### src/rtl/parity_rx.sv
// parity_rx: serial frame receiver (start, DATA_W data LSB first, parity, stop)
// with a one-entry valid/ready output register.
// Optional build macro PARITY_RX_DROP_ERR_EN: discard frames with parity or stop errors.
module parity_rx #(
    parameter int DATA_W = 8,
    parameter int ODD    = 0
) (
    input  logic              clk,
    input  logic              rst,
    input  logic              bit_en,
    input  logic              rx,
    output logic [DATA_W-1:0] data,
    output logic              valid,
    input  logic              ready,
    output logic              par_err,
    output logic              frm_err,
    output logic              overrun
);

    localparam int CW = $clog2(DATA_W) + 1;

    typedef enum logic [1:0] {
        S_IDLE,
        S_DATA,
        S_PAR,
        S_STOP
    } state_t;

    state_t            r_state;
    state_t            w_next_state;
    logic [CW-1:0]     r_cnt;
    logic [DATA_W-1:0] r_shift;
    logic              r_acc;
    logic              r_perr;
    logic [DATA_W-1:0] r_data;
    logic              r_valid;
    logic              r_par_err;
    logic              r_frm_err;
    logic              r_overrun;

    logic              w_last_bit;
    logic              w_done;
    logic              w_ferr;
    logic              w_room;
    logic              w_keep;
    logic              w_load;
    logic              w_ovr;
    logic [DATA_W-1:0] w_shift_next;

    assign w_last_bit   = (r_cnt == CW'(DATA_W - 1));
    assign w_done       = bit_en && (r_state == S_STOP);
    assign w_ferr       = ~rx;
    assign w_room       = ~r_valid | ready;
    assign w_shift_next = (r_shift >> 1) | (DATA_W'(rx) << (DATA_W - 1));

`ifdef PARITY_RX_DROP_ERR_EN
    assign w_keep = ~(r_perr | w_ferr);
`else
    assign w_keep = 1'b1;
`endif

    assign w_load = w_done & w_keep & w_room;
    assign w_ovr  = w_done & w_keep & ~w_room;

    // State register
    always_ff @(posedge clk or posedge rst) begin
        if (rst) begin
            r_state <= S_IDLE;
        end else begin
            r_state <= w_next_state;
        end
    end

    // Next-state logic: advance only on bit strobes
    always_comb begin
        w_next_state = r_state;
        if (bit_en) begin
            case (r_state)
                S_IDLE:  if (!rx) w_next_state = S_DATA;
                S_DATA:  if (w_last_bit) w_next_state = S_PAR;
                S_PAR:   w_next_state = S_STOP;
                S_STOP:  w_next_state = S_IDLE;
                default: w_next_state = S_IDLE;
            endcase
        end
    end

    // Deserializer: bit counter, shifter, running XOR and parity verdict
    always_ff @(posedge clk or posedge rst) begin
        if (rst) begin
            r_cnt   <= '0;
            r_shift <= '0;
            r_acc   <= 1'b0;
            r_perr  <= 1'b0;
        end else if (bit_en) begin
            case (r_state)
                S_IDLE: begin
                    if (!rx) begin
                        r_cnt <= '0;
                        r_acc <= 1'b0;
                    end
                end
                S_DATA: begin
                    r_shift <= w_shift_next;
                    r_acc   <= r_acc ^ rx;
                    r_cnt   <= r_cnt + CW'(1);
                end
                S_PAR: begin
                    r_perr <= r_acc ^ rx ^ 1'(ODD);
                end
                default: ;
            endcase
        end
    end

    // Output register: load on completion if free, else flag overrun
    always_ff @(posedge clk or posedge rst) begin
        if (rst) begin
            r_data    <= '0;
            r_valid   <= 1'b0;
            r_par_err <= 1'b0;
            r_frm_err <= 1'b0;
            r_overrun <= 1'b0;
        end else begin
            r_overrun <= w_ovr;
            if (w_load) begin
                r_data  <= r_shift;
                r_valid <= 1'b1;
`ifdef PARITY_RX_DROP_ERR_EN
                r_par_err <= 1'b0;
                r_frm_err <= 1'b0;
`else
                r_par_err <= r_perr;
                r_frm_err <= w_ferr;
`endif
            end else if (r_valid && ready) begin
                r_valid <= 1'b0;
            end
        end
    end

    assign data    = r_data;
    assign valid   = r_valid;
    assign par_err = r_par_err;
    assign frm_err = r_frm_err;
    assign overrun = r_overrun;

endmodule

### config.mk
export PLATFORM = ihp-sg13g2
export DESIGN_NAME = parity_rx
export DESIGN_NICKNAME = d
export VERILOG_FILES = /design/src/rtl/parity_rx.sv
export SDC_FILE = /design/constraint.sdc
export NUM_CORES = 1
export LEC_CHECK = 0
export ABC_AREA = 1
export ABC_CLOCK_PERIOD_IN_PS = 2110
export BUFFER_PORTS_ARGS = -buffer_cell sg13g2_buf_4
export CORE_AREA = 18 18 81 84
export DETAILED_ROUTE_END_ITERATION = 8
export DIE_AREA = 0 0 99 102
export GPL_TIMING_DRIVEN = 0
export HOLD_SLACK_MARGIN = 0.03
export PLACE_DENSITY = 0.81
export SLEW_MARGIN = 10
export SYNTH_ARGS = -nofsm -noshare
export SYNTH_HDL_FRONTEND = slang
export SYNTH_SLANG_ARGS = --single-unit
### constraint.sdc
create_clock -name clk -period 2.11 [get_ports clk]
set_input_delay 0.211 -clock clk [delete_from_list [all_inputs] [get_ports clk]]
set_output_delay 0.211 -clock clk [all_outputs]
set_load 0.005 [all_outputs]
# Word level (Yosys, flattened, before mapping)
# Cells that the tools add are included.
dict set report word_totals {
  reg_bits 28
  latchBits 0
  ramBits 0
  rom_bits 0
  in_bits 5
  out_inout_bits 12
  wordCells 43
  n_memories 0
}
dict set report op_classes {
  addsub 1
  multipliers 0
  n_div 0
  n_lt_le_gt_ge 0
  eq_ne 6
  shifts 0
  n_mux 9
  bitwise 8
  reduce_logical 9
}
# op n
set ops {}
lappend ops {{$or 7x8->8} 1}
lappend ops {{$pmux 2 s4} 1}
lappend ops {{$pmux 4 s2} 1}
lappend ops {{$reduce_and 3->1} 2}
lappend ops {{$add 4x1->4 const B} 1}
lappend ops {{$eq 2x2->1 const B} 2}
lappend ops {{$eq 4x3->1 const B} 1}
lappend ops {{$mux 2} 2}
lappend ops {{$mux 4} 1}
lappend ops {{$ne 2x2->1 const B} 2}
lappend ops {{$reduce_and 2->1} 2}
lappend ops {{$reduce_bool 2->1} 2}
lappend ops {{$mux 1} 3}
lappend ops {{$not 1->1} 3}
lappend ops {{$and 1x1->1} 2}
lappend ops {{$eq 2x1->1 const B} 1}
lappend ops {{$logic_and 1x1->1} 2}
lappend ops {{$logic_not 2->1} 1}
lappend ops {{$pmux 1 s2} 1}
lappend ops {{$or 1x1->1} 1}
lappend ops {{$xor 1x1->1} 1}

# Logic depth before layout (Yosys ltp)
# Gate-level depths: netlist of run 1.
dict set report logic_depth {
  depth_word 4
  depth_mapped 8
  ltp_nobuf 8
}

# Worst setup path before layout of run 1
# Ideal clock, no wire load.
dict set report synth_timing {
  path_kind {flip-flop to flip-flop}
  startpoint {register r_state[0]}
  endpoint {register r_shift[1]}
  setup_ns 0.126
  arrival_time_ns 0.674
  required_time_ns 1.984
  slack_ns 1.310
  path_stages_with_launch 6
  n_path_buf 1
  period_less_slack_ns 0.800
  path_cell_list {dfrbpq_1 nand2_2 nor2_2 buf_8 nand2_1 o21ai_1}
}
dict set report synth_via {
  elab_chain_cells 2
}
# element line_no
set synth_rtl {}
lappend synth_rtl {{start: declaration} 29} ;# state_t r_state;
lappend synth_rtl {{start signal: assignment} 70} ;# r_state <= w_next_state;
lappend synth_rtl {{$eq 2x1->1} 96} ;# case (r_state)
lappend synth_rtl {{$reduce_and 2->1 (no line)} -}
lappend synth_rtl {{end signal: assignment} 104} ;# r_shift <= w_shift_next;
lappend synth_rtl {{end: declaration} 32} ;# logic [DATA_W-1:0] r_shift;
# Every way passes these cells.
# A chain may end at the register's enable or synchronous reset.

# Worst setup path after layout of run 1
dict set report layout_timing {
  startpoint {register r_state[0]}
  endpoint {register r_shift[7]}
}
# The elaborated chain is that of the path after synthesis.

==> results.tsv, run 1 <==
metric	value	unit
number of antenna-violating nets in the routed design	0	
highest clock rate	794.0	MHz
final setup vio count	0	
Worst EP required	2190	ps
hold endpoint	frm_err	
core area	0.004010	mm²
skew final	9.816	ps
crit start category	register	
synth warn	1	
flop-to-flop setup slack	850	ps
First-pass DRT Iterations	4	
Layout area overhead	15.37	%
WL/cell	21.14	µm
area of the multi-input gates	651.4	µm²
die width	99	µm
Seq cells post-synth	28	
synth top area cells	dfrbpq_1 (63%), nand2_1 (11%), o21ai_1 (7.9%), inv_1 (4.7%), buf_8 (2.2%)	
Placed Cells	150	
Seq/Total Area, Yosys	62.79	%
min-delay worst type	input port to register	
fin crit period	1259	ps
Final period util	59.69	%
nets	162	
Post-Synthesis Cells	126	
initial DRC count	42	
max cap viols	0	
filler cell count	210	
largest net degree at the start of global routing	9	
kind of critical path	register to register	
Post-CTS Resized	0	
setup TNS	0	ps
cells on worst reg2reg path	7	
dpl hpwl	2.594	mm
DRT Metal2 WL	1.795	mm
Synth top area share	62.79	%
# diodes	0	
hold path start	rx	
WHS Path Cells	2	
pwr/cell area	654.2	mW/mm²
Vias	867	
Layout Cells excl Fill	155	
fraction of layout cells with a size suffix above 1	20.00	%
distinct cell type count after synthesis	15	
Mapped Area	0.002185	mm²
RSZ-0062 raised after global routing	no	
Leak	108.2	nW
Port Buf Inserts	16	
CTS clk-pin slew, worst paths	80	ps
routed wl Metal3	1.376	mm
mean post-synth cell area	17.34	µm²
pins over their slew limit	0	
row cnt	17	
status	finished, final reports clean	
worst rel slew slack	91.05	%
CTS H-tree depth	2	
first-pass GRT wire length	5.680	mm
initial antenna violation count	0	
setup repair bufs after CTS	0	
vias in the first global route	929	
Final Hold Fails	0	
total grt overflow	0	
R2R Path Start	r_state[0]	
Ports	17	
cts hold-fix bufs	0	
DRC	0	
actual slew at the worst max-slew pin	224.3	ps
DR WL Metal4	104	µm
Tapcells	0	
CTS tree	built	
Storage cell area	0.001372	mm²
Synthesized Nets	131	
Die Y	102	µm
worst flop-to-flop path endpoint	r_shift[7]	
worst vdd ir	4.646	mV
Setup crit end kind	register	
gr usage total	5.215	%
die area	0.01010	mm²
CTS Sinks	28	
CP Data Arrival Time	1330	ps
CP Max Fanout	8	
starting density of the core	54.48	%
Clock Tree Root	buf_2	
max-fanout violation count	0	
RD Place Congestion	0.4544	
CTS max path bufs	2	
CTS buffer count	5	
Synth area leader	dfrbpq_1	
vias per inst	5.594	
clock insertion delay at the later pin of the skew report	210	ps
final wirelength	3.276	mm
## power by group
part / internal [W] / switching [W] / total [W]
clock: 0.0000479 / 0.000102 / 0.000150
combinational: 0.000206 / 0.000201 / 0.000408
sequential: 0.00101 / 0.0000803 / 0.00109
## flip-flops by register name (all words and copies together) (netlist names), 2 cells and up
name and cells:
data 8, r_shift 8, r_state 2, r_cnt 4
## worst max-delay path by stage
stage,start,to,cells after the start
floorplan,rst,data[0],1
global placement,rst,data[0],2
detailed placement,ready,data[1],8
CTS,r_state[0],r_shift[7],7
global route,r_state[0],r_shift[7],7
finish,r_state[0],r_shift[7],7
## per-layer routing
layer | vias up | part of all wire, % | GRT usage (%)
Metal5 | - | 0 | 0
Metal2 | 380 | 55 | 13.45
Metal1 | 474 | - | -
Metal4 | 0 | 3.2 | 0
Metal3 | 13 | 42 | 7.952
## cells in the mapped netlist
cell type,number
nand2_2,3
o21ai_1,19
dfrbpq_1,28
xor2_1,2
nor2_1,6
nand2b_1,1
nor2b_1,2
buf_8,2
nand2_1,33
a21oi_1,4
nor2_2,3
mux2_2,1
inv_1,19
nand3_1,2
inv_4,1
## critical path, stage by stage, from the launching register on
cell	delay, ps
dfrbpq_1	300
nand2_2	100
nor2_2	90
buf_1	200
buf_8	130
buf_1	170
nand2_1	90
o21ai_1	50
## metrics by stage
step	total power, W	worst slack, ps	utilization, %	hold slack [ps]	instance area [µm²]
after floorplan	0.001332	1208	-	259.5	2185
final	0.001649	850.6	62.85	175.2	2520
after global routing	0.001752	705.0	62.85	145.0	2520
after global placement	0.001489	976.3	60.27	270.1	2417
after detailed placement	0.001521	879.7	61.72	274.3	2475
after CTS	0.001664	843.6	62.85	162.6	2520
## area by class of cell
| cell class | instances | share of cell area (%) |
|---|---|---|
| Sequential cell | 28 | 54.43 |
| Timing Repair Buffer | 24 | 11.52 |
| Buffer | 2 | 1.872 |
| Multi-Input combinational cell | 76 | 25.85 |
| Clock buffer | 5 | 1.800 |
| Inverter | 20 | 4.536 |
## layout by cell type (no fill, tap or decap)
cell type | Yosys | routed
xor2_1 | 2 | 2
o21ai_1 | 19 | 19
nor2_2 | 3 | 3
nand2_2 | 3 | 3
nand2b_1 | 1 | 1
nand3_1 | 2 | 2
buf_4 | 0 | 16
nor2b_1 | 2 | 2
mux2_2 | 1 | 1
inv_4 | 1 | 1
dfrbpq_1 | 28 | 28
buf_2 | 0 | 5
nand2_1 | 33 | 33
buf_8 | 2 | 2
a21oi_1 | 4 | 4
inv_1 | 19 | 19
nor2_1 | 6 | 6
buf_1 | 0 | 8
## logic make-up (layout without fill, tap and decap cells)
kind of cell,after synthesis,after routing,share of synthesized area [%]
buffers and inverters,22,51,7.392
AOI/OAI and AO/OA,23,23,9.551
xor gates and xnor gates,2,2,1.329
and+or+nand+nor,50,50,18.02
muxes,1,1,0.9136
DFF,28,28,62.79
Note: power is estimated with default switching activity, not from simulation.
==> run 2, diff against run 1 <==
Settings changed: ABC_CLOCK_PERIOD_IN_PS 2110 to 1300, CORE_AREA 18 18 81 84 to unset, CORE_UTILIZATION set to 55, DIE_AREA 0 0 99 102 to unset, PLACE_DENSITY 0.81 to 0.79.
Clock period 2.11 ns to 1.3 ns, I/O delays scaled along.
==> results.tsv, run 2 (synthesis gave the netlist of run 1 again) <==
metric	value	unit
CTS max path bufs	2	
Port Buf Inserts	16	
Vias	865	
die width	98.02	µm
dpl hpwl	2.549	mm
fin crit period	1159	ps
# diodes	0	
CTS buffer count	5	
fraction of layout cells with a size suffix above 1	21.29	%
pwr/cell area	1062	mW/mm²
CTS H-tree depth	2	
clock insertion delay at the later pin of the skew report	200	ps
Final Hold Fails	0	
cts hold-fix bufs	0	
most frequent cells in the layout	nand2_1 (33), dfrbpq_1 (28), inv_1 (19), o21ai_1 (19), buf_4 (16)	
Worst path slowest cell	dfrbpq_1	
GR peak layer	Metal2	
highest clock rate	863.1	MHz
Worst EP required	1370	ps
CTS Sinks	28	
Finished Core Util	66.88	%
die area	0.009608	mm²
first-pass GRT wire length	5.493	mm
RSZ-0062 raised after global routing	no	
CTS clk-pin slew, worst paths	70	ps
CP Max Fanout	8	
CTS tree	built	
Final period util	89.12	%
commonest non-fill, non-tap cell in the layout	nand2_1	
status	finished, final reports clean	
DRC	0	
post-route setup slack	141.4	ps
initial antenna violation count	0	
CP Data Arrival Time	1230	ps
Setup crit end kind	register	
Layout area overhead	15.53	%
Storage cell area	0.001372	mm²
nets	162	
worst vdd ir	7.517	mV
gr usage total	5.399	%
Ports	17	
pins over their slew limit	0	
Crit path largest cell delay	300	ps
Clock Tree Root	buf_2	
final wirelength	3.313	mm
crit start category	register	
row cnt	16	
DP Worst Slack	96.98	ps
actual slew at the worst max-slew pin	240.6	ps
WL/cell	21.37	µm
setup TNS	0	ps
First-pass DRT Iterations	4	
Die Y	98.02	µm
min-delay worst type	input port to register	
filler cell count	176	
largest net degree at the start of global routing	9	
vias in the first global route	903	
final setup vio count	0	
Hold Slack	92.51	ps
kind of critical path	register to register	
critical path, cell by cell	nand2_2 > nor2_2 > buf_2 > buf_8 > buf_1 > nand2_1 > o21ai_1	
vias per inst	5.581	
skew final	6.377	ps
global-route Metal3 utilization	8.162	%
max cap viols	0	
max-fanout violation count	0	
area of the multi-input gates	651.4	µm²
core area	0.003774	mm²
Metal2 GRT Util	14.22	%
starting density of the core	57.88	%
total grt overflow	0	
Tapcells	0	
initial DRC count	60	
RD Place Congestion	0.4511	
Leak	94.14	nW
grt Metal4 use	0	%
worst rel slew slack	90.40	%
number of antenna-violating nets in the routed design	0	
-- run 2: repair_timing --
item                                    CTS  global route
endpoints found under the setup margin    0            11
resized for setup                         0             2
setup buffers                             0             0
-- run 2: power by group --
part	total, W	switching, W	internal (W)
clock	0.000238	0.000161	0.0000775
combinational	0.000666	0.000328	0.000338
sequential	0.00178	0.000134	0.00164
-- run 2: worst paths after layout --
| check | startpoint | to | slack (ps) | cells after the start |
|---|---|---|---|---|
| worst max-delay path | r_state[0] | r_shift[7] | 140 | 7 |
| worst min-delay path | rx | frm_err | 90 | 2 |
| worst max register to register | r_state[0] | r_shift[7] | 140 | 7 |
| worst min register to register | r_shift[2] | r_shift[1] | 300 | 2 |
| max in group asynchronous | rst | par_err | 660 | 4 |
| min in group asynchronous | rst | r_state[0] | 340 | 3 |
-- run 2: worst max-delay path, delay by kind of cell (launching register included) --
family	cells	cell delay, ps
buffers and inverters	3	410
AND/OR/NAND/NOR	3	270
flip-flops	1	300
AO/OA/AOI/OAI	1	50
-- run 2: metrics by stage --
step | std cells | total power, W | cell area, µm²
floorplan | 126 | 0.002162 | 2185
finish | 155 | 0.002681 | 2524
CTS | 155 | 0.002696 | 2520
global placement | 142 | 0.002417 | 2417
detailed placement | 150 | 0.002471 | 2475
global route | 155 | 0.002823 | 2524
-- run 2: final cells by class --
cell class	instances	share of cell area, %
Clock buffer	5	1.797
Multi-Input combinational cell	76	25.81
Inverter	20	4.529
Buffer	2	1.869
Timing Repair Buffer	24	11.65
Sequential cell	28	54.35
-- run 2: per-layer routing --
metal   wire [µm]  vias up
Metal5          0        -
Metal4         84        0
Metal3       1402       17
Metal2       1826      377
Metal1          -      471
==> run 3, diff against run 2 <==
Settings changed: ABC_CLOCK_PERIOD_IN_PS 1300 to 990, CORE_UTILIZATION 55 to 45, PLACE_DENSITY 0.79 to 0.69.
Clock period 1.3 ns to 0.99 ns, I/O delays scaled along.
==> results.tsv, run 3 (synthesis gave the netlist of run 1 again) <==
metric	value	unit
CTS Sinks	28	
total grt overflow	0	
Port Buf Inserts	16	
skew final	4.415	ps
CTS clk-pin slew, worst paths	70	ps
kind of critical path	register to register	
largest net degree at the start of global routing	9	
DRT Metal2 WL	2.311	mm
Finished Core Util	57.75	%
pwr/cell area	1360	mW/mm²
combinational fraction of design power	28.6	%
Final period util	92.55	%
status	finished, final reports clean	
initial DRC count	45	
clock power share	8.5	%
WHS Path Cells	2	
dpl hpwl	2.624	mm
Tapcells	0	
worst path bufs/invs	6	
Vias	923	
critical path, cell by cell	nand2_2 > nor2_2 > buf_1 > buf_1 > buf_1 > buf_1 > buf_1 > inv_1 > nor2_1	
stages on the worst setup path	9	
final setup vio count	0	
worst rel slew slack	90.56	%
nets	179	
Worst path slowest cell	dfrbpq_2	
filler cell count	253	
Worst EP required	1070	ps
Reg power frac	62.9	%
initial antenna violation count	0	
fin crit period	916.3	ps
CP Max Fanout	3	
vias per inst	5.366	
number of antenna-violating nets in the routed design	0	
Clock Tree Root	buf_2	
vias in the first global route	951	
starting density of the core	46.45	%
CTS max path bufs	2	
Die Y	104.7	µm
RD Place Congestion	0.4704	
fraction of layout cells with a size suffix above 1	22.09	%
First-pass DRT Iterations	4	
row cnt	18	
Layout Cells excl Fill	172	
Cell Int Power	0.002818	W
max-fanout violation count	0	
commonest non-fill, non-tap cell in the layout	nand2_1	
die width	104.7	µm
first-pass GRT wire length	5.925	mm
CTS H-tree depth	2	
actual slew at the worst max-slew pin	236.6	ps
max cap viols	0	
crit start category	register	
CTS tree	built	
RSZ-0062 raised after global routing	no	
crit-path most repeated cell	buf_1	
Placed Cells	150	
DRC	0	
DR WL Metal4	71	µm
pins over their slew limit	0	
WL/cell	21.72	µm
# diodes	0	
gr usage total	5.047	%
setup TNS	0	ps
CTS buffer count	5	
Leak	140.3	nW
Layout area overhead	24.34	%
CP delay by family, top	buffers and inverters	
Crit path largest cell delay	220	ps
highest clock rate	1091	MHz
min-delay worst type	input port to register	
CP Data Arrival Time	1000	ps
die area	0.01096	mm²
area of the multi-input gates	655.0	µm²
most frequent cells in the layout	nand2_1 (32), dfrbpq_1 (26), buf_1 (21)	
core area	0.004703	mm²
Storage cell area	0.001375	mm²
Final Hold Fails	0	
routed wl Metal3	1.352	mm
final wirelength	3.735	mm
worst vdd ir	6.129	mV
clock insertion delay at the later pin of the skew report	200	ps
Setup crit end kind	register	
cells on worst reg2reg path	9	
switching part of the total	23.70	%
Ports	17	
sw power	0.0008756	W
-- run 3: through the flow --
stage / hold WS [ps] / total power [W] / setup WS [ps] / area, µm²
4_1_cts: 64.55 / 0.003643 / 1.283 / 2615
3_5_place_dp: 274.4 / 0.003247 / -262.7 / 2475
2_1_floorplan: 180.2 / 0.002839 / 189.6 / 2185
3_3_place_gp: 270.7 / 0.003175 / -43.12 / 2417
6_report: 75.10 / 0.003694 / 73.73 / 2716
5_1_grt: 57.91 / 0.003910 / 3.823 / 2716
-- run 3: worst reg2reg max path, stage delays in order, from the launching register on --
cell	delay (ps)
dfrbpq_2	220
nand2_2	70
nor2_2	80
buf_1	90
buf_1	70
buf_1	60
buf_1	60
buf_1	60
inv_1	40
nor2_1	50
-- run 3: path summary, 6_finish.rpt --
check | from | to | slack (ps)
worst max-delay path | r_state[1] | overrun | 70
worst max register to register | r_state[1] | overrun | 70
worst min-delay path | rx | frm_err | 80
min in group asynchronous | rst | r_cnt[2] | 290
max in group asynchronous | rst | valid | 390
worst min register to register | r_cnt[2] | r_cnt[2] | 290
-- run 3: metal layers --
metal | global-route usage (%) | share of wire, %
Metal5 | 0 | 0
Metal4 | 0 | 1.9
Metal3 | 6.474 | 36
Metal2 | 14.85 | 62
-- run 3: layout make-up --
class / count / area share (%)
buffer: 2 / 1.737
clock buffer: 5 / 1.670
inverter: 20 / 4.208
multi-input combinational: 76 / 24.11
sequential: 28 / 50.63
timing repair buffer: 41 / 17.64
-- run 3: timing repair --
action,CTS,global route
setup buffers,8,10
endpoints found under the setup margin,20,12
resized for setup,10,5
gates cloned,0,0
hold buffers,0,0
pin swaps,1,4
-- run 3: power groups by stage --
stage / combinational [W] / clock, W / sequential (W)
global route: 0.00119 / 0.000372 / 0.00235
finish: 0.00105 / 0.000314 / 0.00233
global placement: 0.000825 / 0 / 0.00235
floorplan: 0.000514 / 0 / 0.00233
detailed placement: 0.000881 / 0 / 0.00237
CTS: 0.000995 / 0.000324 / 0.00232
